`src/rtl/send_arbiter_pkg.sv`:
```
// Shared types and defaults for the two-requester send arbiter.
package send_arbiter_pkg;

    typedef enum logic [1:0] {
        IDLE    = 2'd0,
        BUSY    = 2'd1,
        RELEASE = 2'd2
    } state_t;

    localparam int DATA_W_DEF      = 16;
    localparam int TIMEOUT_CYC_DEF = 16;

endpackage

```
`src/rtl/send_arbiter_rr_pick2.sv`:
```
// Two-way round-robin pick with a registered last-served pointer.
module rr_pick2 (
    input  logic       clkCPU,
    input  logic       rst,
    input  logic [1:0] req,
    input  logic       upd,
    input  logic       served2,
    output logic [1:0] win
);

    // 1 = requester 2 was served last, so requester 1 wins the next tie
    logic last2;

    always_comb begin
        win = req;
        if (req == 2'b11)
            win = last2 ? 2'b01 : 2'b10;
    end

    always_ff @(posedge clkCPU) begin
        if (rst)
            last2 <= 1'b1;
        else if (upd)
            last2 <= served2;
    end

endmodule

```
`src/rtl/send_arbiter.sv`:
```
// Arbitrates two send requesters onto one shared link with ack/timeout handling.
module send_arbiter
    import send_arbiter_pkg::*;
#(
    parameter int DATA_W      = DATA_W_DEF,
    parameter int TIMEOUT_CYC = TIMEOUT_CYC_DEF
) (
    input  logic              clkCPU,
    input  logic              rst,
    input  logic              insend1,
    input  logic              insend2,
    input  logic [DATA_W-1:0] indata1,
    input  logic [DATA_W-1:0] indata2,
    output logic              outack1,
    output logic              outack2,
    output logic              busSend,
    output logic [DATA_W-1:0] busData,
    input  logic              busAck,
    output logic [1:0]        busGrant,
    output logic              timeoutErr
);

    state_t     state;
    logic [3:0] cnt;
    logic [1:0] win;
    logic       expire;
    logic       leave_busy;

    assign expire     = (cnt == 4'(TIMEOUT_CYC - 1));
    assign leave_busy = (state == BUSY) && (busAck || expire);

    rr_pick2 u_pick (
        .clkCPU  (clkCPU),
        .rst     (rst),
        .req     ({insend2, insend1}),
        .upd     (leave_busy),
        .served2 (busGrant[1]),
        .win     (win)
    );

    always_ff @(posedge clkCPU) begin
        if (rst) begin
            state      <= IDLE;
            cnt        <= '0;
            busSend    <= 1'b0;
            busData    <= '0;
            busGrant   <= 2'b00;
            outack1    <= 1'b0;
            outack2    <= 1'b0;
            timeoutErr <= 1'b0;
        end else begin
            case (state)
                IDLE: begin
                    if (win != 2'b00) begin
                        busData  <= win[0] ? indata1 : indata2;
                        busSend  <= 1'b1;
                        busGrant <= win;
                        cnt      <= '0;
                        state    <= BUSY;
                    end
                end
                BUSY: begin
                    // ack takes priority over a timeout landing on the same edge
                    if (busAck || expire) begin
                        busSend    <= 1'b0;
                        outack1    <= busGrant[0];
                        outack2    <= busGrant[1];
                        timeoutErr <= !busAck;
                        state      <= RELEASE;
                    end else begin
                        cnt <= cnt + 4'd1;
                    end
                end
                RELEASE: begin
                    outack1    <= 1'b0;
                    outack2    <= 1'b0;
                    timeoutErr <= 1'b0;
                    busGrant   <= 2'b00;
                    state      <= IDLE;
                end
                default: state <= IDLE;
            endcase
        end
    end

endmodule

```
`config.mk`:
```
export PLATFORM = ihp-sg13g2
export DESIGN_NAME = send_arbiter
export DESIGN_NICKNAME = d
export VERILOG_FILES = /design/src/rtl/send_arbiter_pkg.sv /design/src/rtl/send_arbiter_rr_pick2.sv /design/src/rtl/send_arbiter.sv
export SDC_FILE = /design/constraint.sdc
export NUM_CORES = 1
export LEC_CHECK = 0
export ABC_CLOCK_PERIOD_IN_PS = 1300
export BUFFER_PORTS_ARGS = -buffer_cell sg13g2_buf_2
export CORE_MARGIN = 17
export CORE_UTILIZATION = 40
export CTS_CLUSTER_SIZE = 5
export DETAILED_ROUTE_END_ITERATION = 6
export GPL_ROUTABILITY_DRIVEN = 0
export PLACE_DENSITY = 0.68
export SYNTH_ARGS = -nofsm -noshare
export SYNTH_HDL_FRONTEND = slang
export SYNTH_SLANG_ARGS = --single-unit
```
`constraint.sdc`:
```
create_clock -name clkCPU -period 1.3 [get_ports clkCPU]
set_input_delay 0.26 -clock clkCPU [delete_from_list [all_inputs] [get_ports clkCPU]]
set_output_delay 0.26 -clock clkCPU [all_outputs]
set_load 0.01 [all_outputs]
```
==> results of run 1 <==
## metal layers
metal / track usage / vias to the layer above
Metal1: - / 792
Metal2: 0.139 / 577
Metal3: 0.0926 / 20
Metal4: 0 / 0
Metal5: 0 / -
## cell usage after synthesis, types with 2 or more instances
master,number,share of area
mux2_1,16,0.098
a221oi_1,4,0.020
and2_1,2,0.0061
nor3_1,2,0.0061
a22oi_1,2,0.0073
nor2b_2,3,0.013
nor2_1,12,0.029
nand2_1,6,0.015
a21oi_1,22,0.068
dfrbpq_1,29,0.48
nand3b_1,2,0.0086
buf_1,5,0.012
buf_8,4,0.032
o21ai_1,24,0.074
inv_1,38,0.070
## registers in the layout (all words and copies together), names as in the netlist
register      count
busGrant          2
u_pick.last2      1
outack1           1
busData          16
outack2           1
state             2
timeoutErr        1
cnt               4
busSend           1
## power groups by stage
stage	Sequential (mW)	Combinational, mW	Clock (mW)
2_1_floorplan	1.34	0.188	0
3_3_place_gp	1.33	0.285	0
3_5_place_dp	1.33	0.291	0
4_1_cts	1.32	0.292	0.483
5_1_grt	1.33	0.322	0.519
6_report	1.32	0.288	0.472
## final cells by class
type                       count  area (µm²)
inverter                      38         207
tie                           29         210
timing repair buffer          73         657
multi-input combinational    104        1120
fill                         444        3340
clock inverter                 3        16.3
sequential                    29        1420
clock buffer                   9         131
## worst paths after layout
kind,startpoint,end,depth (start not counted)
max,state[1]$_SDFFE_PP0P_,busData[1]$_SDFFE_PP0P_,6
min reg2reg,cnt[3]$_SDFFE_PP0P_,cnt[3]$_SDFFE_PP0P_,2
min,rst,busSend$_SDFFE_PP0P_,2
max reg2reg,state[1]$_SDFFE_PP0P_,busData[1]$_SDFFE_PP0P_,6
## through the flow
step / hold WS, ps / instance area [µm²] / setup slack [ps]
4_1_cts: 215 / 3760 / 182
3_5_place_dp: 309 / 3620 / 193
3_3_place_gp: 298 / 3620 / 190
2_1_floorplan: 273 / 3160 / 371
6_report: 219 / 3760 / 196
5_1_grt: 206 / 3760 / 97.6
## cells by family after synthesis
kind of cell	share of synthesized area
multiplexers	0.0982
AO/OA/AOI/OAI	0.177
buffers and inverters	0.138
other	0.00246
AND/OR/NAND/NOR	0.104
flip-flops	0.481
==> results by group, run 1 <==
Run status
  • Status: finished clean

Global routing
  • Vias in the first global route: 1,504
  • Total track usage: 0.0566
  • First-pass GRT wire length: roughly 9 mm
  • Antenna violations before repair: 0
  • Largest net degree at the start of global routing: 9
  • GRT overflow: 0

Worst setup path
  • Critical path's slowest cell: dfrbpq_1
  • Crit-path max FO: 8
  • Delay-heaviest family, CP: simple AND/OR/NAND/NOR gates
  • CP peak stage delay: 230 ps
  • Crit path arrival time: 1200 ps
  • Buf/Inv on CP: 2
  • Cell breakdown of the critical path: nor2_2, nor2b_2, buf_2, buf_1, o21ai_1, a21oi_1
  • R2R Setup Slk: 200 ps
  • Setup crit end kind: flip-flop
  • Critical Path RT: between 1000 and 1500 ps
  • Worst Setup Start Kind: flip-flop
  • CP Class: flip-flop to flip-flop

Pwr
  • P_int: roughly 1.7 mW
  • PD cells: 553 nW/µm²
  • Overall Power: approximately 2.1 mW
  • Sequential power share: 0.635
  • Clock share of power: 0.227
  • Switch Pwr: 386 µW
  • Logic gate share of total power: 0.139
  • Sw Share: 0.185
  • Maximum VDD drop: between 3000 and 4000 µV
  • Leak Pwr: about 220 nW

Clocking
  • H-tree Lvls: 3
  • CTS Buf Count: 9
  • CTS tree: built
  • Number of setup buffers added after CTS: 0
  • Clock Sinks: 29
  • CTS resizes: 0
  • Hold buffers post-CTS: 0
  • CTS clk-pin slew, worst paths: 40 ps
  • Worst skew pair latency: 220 ps
  • Clock Tree Root: buf_4
  • Max clock buf depth: 2

Timing
  • Max-fanout violation count: 0
  • RSZ-0062 raised after global routing: false
  • Rel. slew slack: 0.896
  • Slew Viols, Final: 0
  • Setup TNS: 0 ps
  • Fmax: 905 MHz
  • Fin crit period: 1100 ps
  • Worst-Margin Slew: 260 ps
  • Worst Clk Skew: 3.80 ps
  • Final Hold Vio Count: 0
  • Final period utilization: 0.850
  • Endpoints failing setup: 0

Finish
  • Nets: 321
  • # diodes: 0
  • Non-filler cells, final: 285
  • Fraction of layout cells with a size suffix above 1: 0.267
  • Synthesis-to-layout area growth: 27.3%
  • Most frequent cells in the layout: buf_2, inv_1, dfrbpq_1, tiehi, o21ai_1
  • Utilization after layout: 0.530
  • Most common cell after layout, fill and taps aside: buf_2

Detailed routing
  • Drt drc: 0
  • Initial drt markers: 67
  • Post-Route WL: 5.64 mm
  • Routed Antenna Nets: 0
  • WL Metal3: about 2.5 mm
  • Via count: 1,389
  • Vias per inst: approximately 4.9
  • Top Metal Used: Metal4
  • 1st-pass router iterations: 4
  • Drt wl/cell: 19.8 µm
  • WL Metal2: ~3.1 mm
  • Routed wl Metal4: about 57 µm

Yosys
  • Synth warnings: 1
  • Number of library cell types mapped by synthesis: 28
  • Post-Syn Area: 2960 µm²
  • FF+latch count, synth: 29
  • Primary FF master, synth: dfrbpq_1
  • Synthesized area per cell: 16.1 µm²
  • Instance count of the mapped netlist: 184
  • Post-synthesis sequential area ratio: 0.481

Die
  • Die height: 120 µm
  • Num rows: 22
  • I/O pin cnt: 59
  • Core Region: 7110 µm²
  • Starting Density: 0.416
  • Tapcells: 0
  • Total die area: 14,400 µm²
  • Die Span X: 120 µm

Place
  • Hpwl dp: 4.45 mm
  • Port bufs: between 50 and 60
  • Post-Place Cells: 273

Job
  • Max_cap viols: 0

Hold path
  • Hold Path Class: input port to flip-flop
Note: power is estimated with default switching activity, not from simulation.
==> inputs of run 2 (changes only) <==
ABC_CLOCK_PERIOD_IN_PS = 1100   (was 1300)
clock period = 1.1 ns   (was 1.3 ns; I/O delays follow)
==> results by group, run 2 (synthesized netlist as in run 1, its figures left out) <==
Die
  • Num rows: 22
  • Core Region: 7110 µm²
  • I/O pin cnt: 59
  • Die height: 120 µm
  • Starting Density: 0.416
  • Total die area: 14,400 µm²
  • Tapcells: 0
  • Die Span X: 120 µm

Worst setup path
  • Critical Path RT: approximately 1200 ps
  • CP startpoint: state[1]$_SDFFE_PP0P_
  • Crit-path max FO: 8
  • Crit path arrival time: 1080 ps
  • CP Class: flip-flop to flip-flop
  • Reg2Reg Depth: 5
  • Worst Setup Start Kind: flip-flop
  • R2R Setup Slk: 110 ps
  • Crit Reg-Reg Startpoint: state[1]$_SDFFE_PP0P_
  • Setup crit end kind: flip-flop
  • CP endpoint: busData[5]$_SDFFE_PP0P_
  • R2R Path End: busData[5]$_SDFFE_PP0P_

Clocking
  • Worst skew pair latency: 220 ps
  • CTS resizes: 0
  • CTS Buf Count: 9
  • CTS clk-pin slew, worst paths: around 40 ps
  • Hold buffers post-CTS: 0
  • CTS tree: built
  • Number of setup buffers added after CTS: 0
  • H-tree Lvls: 3
  • Clock Tree Root: buf_4
  • Clock Sinks: 29
  • Max clock buf depth: 2

Finish
  • Nets: 325
  • Area of the multi-input gates: 1120 µm²
  • Utilization after layout: 0.538
  • Synthesis-to-layout area growth: 29.3%
  • Finished Cell Area: 3820 µm²
  • Max reg flops: 16
  • Fraction of layout cells with a size suffix above 1: 0.263
  • # diodes: 0
  • Largest register by flop count: busData
  • Filler Cell Count: 424
  • Most frequent cells in the layout: buf_2, inv_1, dfrbpq_1, tiehi, o21ai_1
  • Register area: 1420 µm²
  • Largest registers: busData x16, cnt x4
  • Most common cell after layout, fill and taps aside: buf_2

Timing
  • Max-fanout violation count: 0
  • RSZ-0062 raised after global routing: false
  • Final WS setup: 111 ps
  • Final Hold Vio Count: 0
  • Setup TNS: 0 ps
  • Final period utilization: 0.899
  • Endpoints failing setup: 0
  • Slew Viols, Final: 0
  • Rel. slew slack: 0.908
  • Hold WS: 156 ps
  • Worst-Margin Slew: about 230 ps
  • Worst Clk Skew: about 3.6 ps
  • Fmax: between 1000 and 1500 MHz
  • Fin crit period: 989 ps

Detailed routing
  • Via count: 1,404
  • Vias per inst: 4.86
  • 1st-pass router iterations: 4
  • Drt wl/cell: roughly 19 µm
  • Post-Route WL: 5.38 mm
  • Initial drt markers: 50
  • Drt drc: 0
  • Routed Antenna Nets: 0

Global routing
  • GRT overflow: 0
  • Antenna violations before repair: 0
  • Total track usage: 0.0564
  • Vias in the first global route: 1,491
  • Largest net degree at the start of global routing: 9
  • First-pass GRT wire length: just under 9 mm

Pwr
  • Maximum VDD drop: 6960 µV
  • Leak Pwr: 222 nW
  • PD cells: about 640 nW/µm²

Run status
  • Status: finished clean

Place
  • Port bufs: between 50 and 60
  • Cell area after placement: around 3700 µm²
  • Hpwl dp: around 4.4 mm
  • Dpl ws: 89.5 ps

Hold path
  • Worst hold stages: 2
  • Hold Path Class: input port to flip-flop

Job
  • Max_cap viols: 0
## run 2: worst max-delay path, stage by stage, from the launching register on
cell and delay [ps]:
dfrbpq_1 210, nor2_2 90, nor2b_2 210, buf_1 200, o21ai_1 80, a21oi_1 70
## run 2: metal layers
metal | wire (µm) | track usage | vias to the layer above
Metal5 | 0 | 0 | -
Metal4 | 105 | 0.000332 | 0
Metal3 | 2420 | 0.0883 | 19
Metal2 | 2860 | 0.143 | 578
Metal1 | - | - | 807
## run 2: worst min-delay path by stage
stage / slack (ps) / end / startpoint
floorplan: 270 / cnt[3]$_SDFFE_PP0P_ / cnt[3]$_SDFFE_PP0P_
global placement: 290 / cnt[3]$_SDFFE_PP0P_ / cnt[3]$_SDFFE_PP0P_
detailed placement: 300 / cnt[3]$_SDFFE_PP0P_ / cnt[3]$_SDFFE_PP0P_
CTS: 150 / outack1$_SDFFE_PP0P_ / rst
global route: 140 / outack1$_SDFFE_PP0P_ / rst
finish: 160 / outack1$_SDFFE_PP0P_ / rst
## run 2: metrics by stage
step	power, mW	cells
2_1_floorplan	1.81	212
3_3_place_gp	1.92	277
3_5_place_dp	1.93	277
4_1_cts	2.49	289
5_1_grt	2.58	289
6_report	2.46	289
## run 2: cell type report
cell class,instances,share of cell area
Clock inverter,3,0.00427
Sequential cell,29,0.372
Inverter,38,0.0541
Tie cell,29,0.0551
Timing Repair Buffer,77,0.187
Clock buffer,9,0.0342
Multi-Input combinational cell,104,0.293
## run 2: power breakdown
part	internal, mW	switching (mW)
clock	0.306	0.248
sequential	1.53	0.0326
combinational	0.178	0.171
==> inputs of run 3 (changes only) <==
RECOVER_POWER = 25   (was unset)
==> results by group, run 3 (synthesized netlist as in run 1, its figures left out) <==
Run status
  • Status: finished clean

Timing
  • Max-fanout violation count: 0
  • Endpoints failing setup: 0
  • RSZ-0062 raised after global routing: false
  • Rel. slew slack: 0.908
  • Slew Viols, Final: 0
  • Worst-Margin Slew: 232 ps
  • Final period utilization: 0.903
  • Worst Clk Skew: 3.45 ps
  • Fmax: 1010 MHz
  • Fin crit period: 994 ps
  • Final Hold Vio Count: 0
  • Final WS setup: 106 ps
  • Setup TNS: 0 ps

Finish
  • Non-filler cells, final: 289
  • Largest register by flop count: busData
  • Finished Cell Area: 3800 µm²
  • Largest registers: busData x16, cnt x4
  • # diodes: 0
  • Fraction of layout cells with a size suffix above 1: 0.228
  • Most common cell after layout, fill and taps aside: buf_2
  • Max reg flops: 16
  • Synthesis-to-layout area growth: 28.7%
  • Nets: 325
  • Most frequent cells in the layout: buf_2, inv_1, dfrbpq_1, tiehi, buf_1

Global routing
  • Antenna violations before repair: 0
  • Total track usage: 0.0564
  • Vias in the first global route: 1,491
  • GRT overflow: 0
  • Largest net degree at the start of global routing: 9
  • First-pass GRT wire length: 8.71 mm

Worst setup path
  • Cell breakdown of the critical path: nor2_2, nor2b_2, buf_1, o21ai_1, a21oi_1
  • Setup crit end kind: flip-flop
  • Reg2Reg Depth: 5
  • R2R Setup Slk: 110 ps
  • Critical Path RT: ~1200 ps
  • Worst Setup Start Kind: flip-flop
  • Critical path's slowest cell: nor2b_2
  • Crit path arrival time: 1080 ps
  • Crit Reg-Reg Startpoint: state[1]$_SDFFE_PP0P_
  • CP peak stage delay: ~220 ps
  • Crit-path max FO: 8
  • CP Class: flip-flop to flip-flop
  • R2R Path End: busData[5]$_SDFFE_PP0P_

Clocking
  • CTS tree: built
  • Number of setup buffers added after CTS: 0
  • CTS Buf Count: 9
  • Clock Sinks: 29
  • Worst skew pair latency: 220 ps
  • Max clock buf depth: 2
  • CTS resizes: 0
  • CTS clk-pin slew, worst paths: 40 ps
  • Hold buffers post-CTS: 0
  • Clock Tree Root: buf_4
  • H-tree Lvls: 3

Pwr
  • Leak Pwr: approximately 220 nW
  • Overall Power: 2.46 mW
  • PD cells: 647 nW/µm²
  • Maximum VDD drop: 6930 µV

Die
  • Core Region: 7110 µm²
  • Die height: 120 µm
  • Tapcells: 0
  • Die Span X: ~120 µm
  • Num rows: 22
  • I/O pin cnt: 59
  • Total die area: 14,400 µm²
  • Starting Density: 0.416

Detailed routing
  • Post-Route WL: 5.40 mm
  • Drt wl/cell: around 19 µm
  • Via count: 1,397
  • Initial drt markers: 49
  • Drt drc: 0
  • Vias per inst: approximately 4.8
  • 1st-pass router iterations: 4
  • Routed Antenna Nets: 0

Hold path
  • Hold Path Class: input port to flip-flop
  • Hold Startpoint: rst
  • Worst hold stages: 2
  • Endpoint of the worst hold path: outack1$_SDFFE_PP0P_

Place
  • Hpwl dp: 4.37 mm
  • Cell area after placement: around 3700 µm²
  • Post-Place Cells: around 280
  • Dpl ws: 89.5 ps
  • Port bufs: 58

Job
  • Max_cap viols: 0
-- run 3: report_power, final --
group          switching [mW]  internal [mW]
sequential             0.0324           1.53
combinational           0.172          0.170
clock                   0.250          0.306
-- run 3: worst max-delay path: cells and delay by family (launching register included) --
| family | cells | cell delay [ps] |
|---|---|---|
| AO/OA/AOI/OAI | 2 | 150 |
| buffers and inverters | 1 | 190 |
| flip-flops | 1 | 210 |
| AND/OR/NAND/NOR | 2 | 310 |
-- run 3: routing by layer --
layer   global-route usage  vias to the layer above  wire, µm
Metal1                   -                      806         -
Metal2               0.143                      577      2920
Metal3              0.0883                       14      2420
Metal4            0.000332                        0        59
Metal5                   0                        -         0
-- run 3: final cells by class --
class / count / area [µm²]
Clock inverter: 3 / 16.3
Sequential cell: 29 / 1420
Tie cell: 29 / 210
Inverter: 38 / 207
Fill cell: 429 / 3300
Clock buffer: 9 / 131
Timing Repair Buffer: 77 / 697
Multi-Input combinational cell: 104 / 1120
-- run 3: worst max path at each step --
stage,from,end,slack [ps],depth (start not counted)
2_1_floorplan,insend2,busData[5]$_SDFFE_PP0P_,210,6
3_3_place_gp,insend2,busData[9]$_SDFFE_PP0P_,100,7
3_5_place_dp,insend2,busData[5]$_SDFFE_PP0P_,90,7
4_1_cts,state[1]$_SDFFE_PP0P_,busData[5]$_SDFFE_PP0P_,100,5
5_1_grt,state[1]$_SDFFE_PP0P_,busData[5]$_SDFFE_PP0P_,9,5
6_report,state[1]$_SDFFE_PP0P_,busData[5]$_SDFFE_PP0P_,110,5
-- run 3: through the flow --
stage / util / hold WS (ps)
after detailed placement: 0.517 / 298
final: 0.535 / 156
after floorplan: - / 273
after global placement: 0.517 / 295
after global routing: 0.535 / 142
after CTS: 0.538 / 148
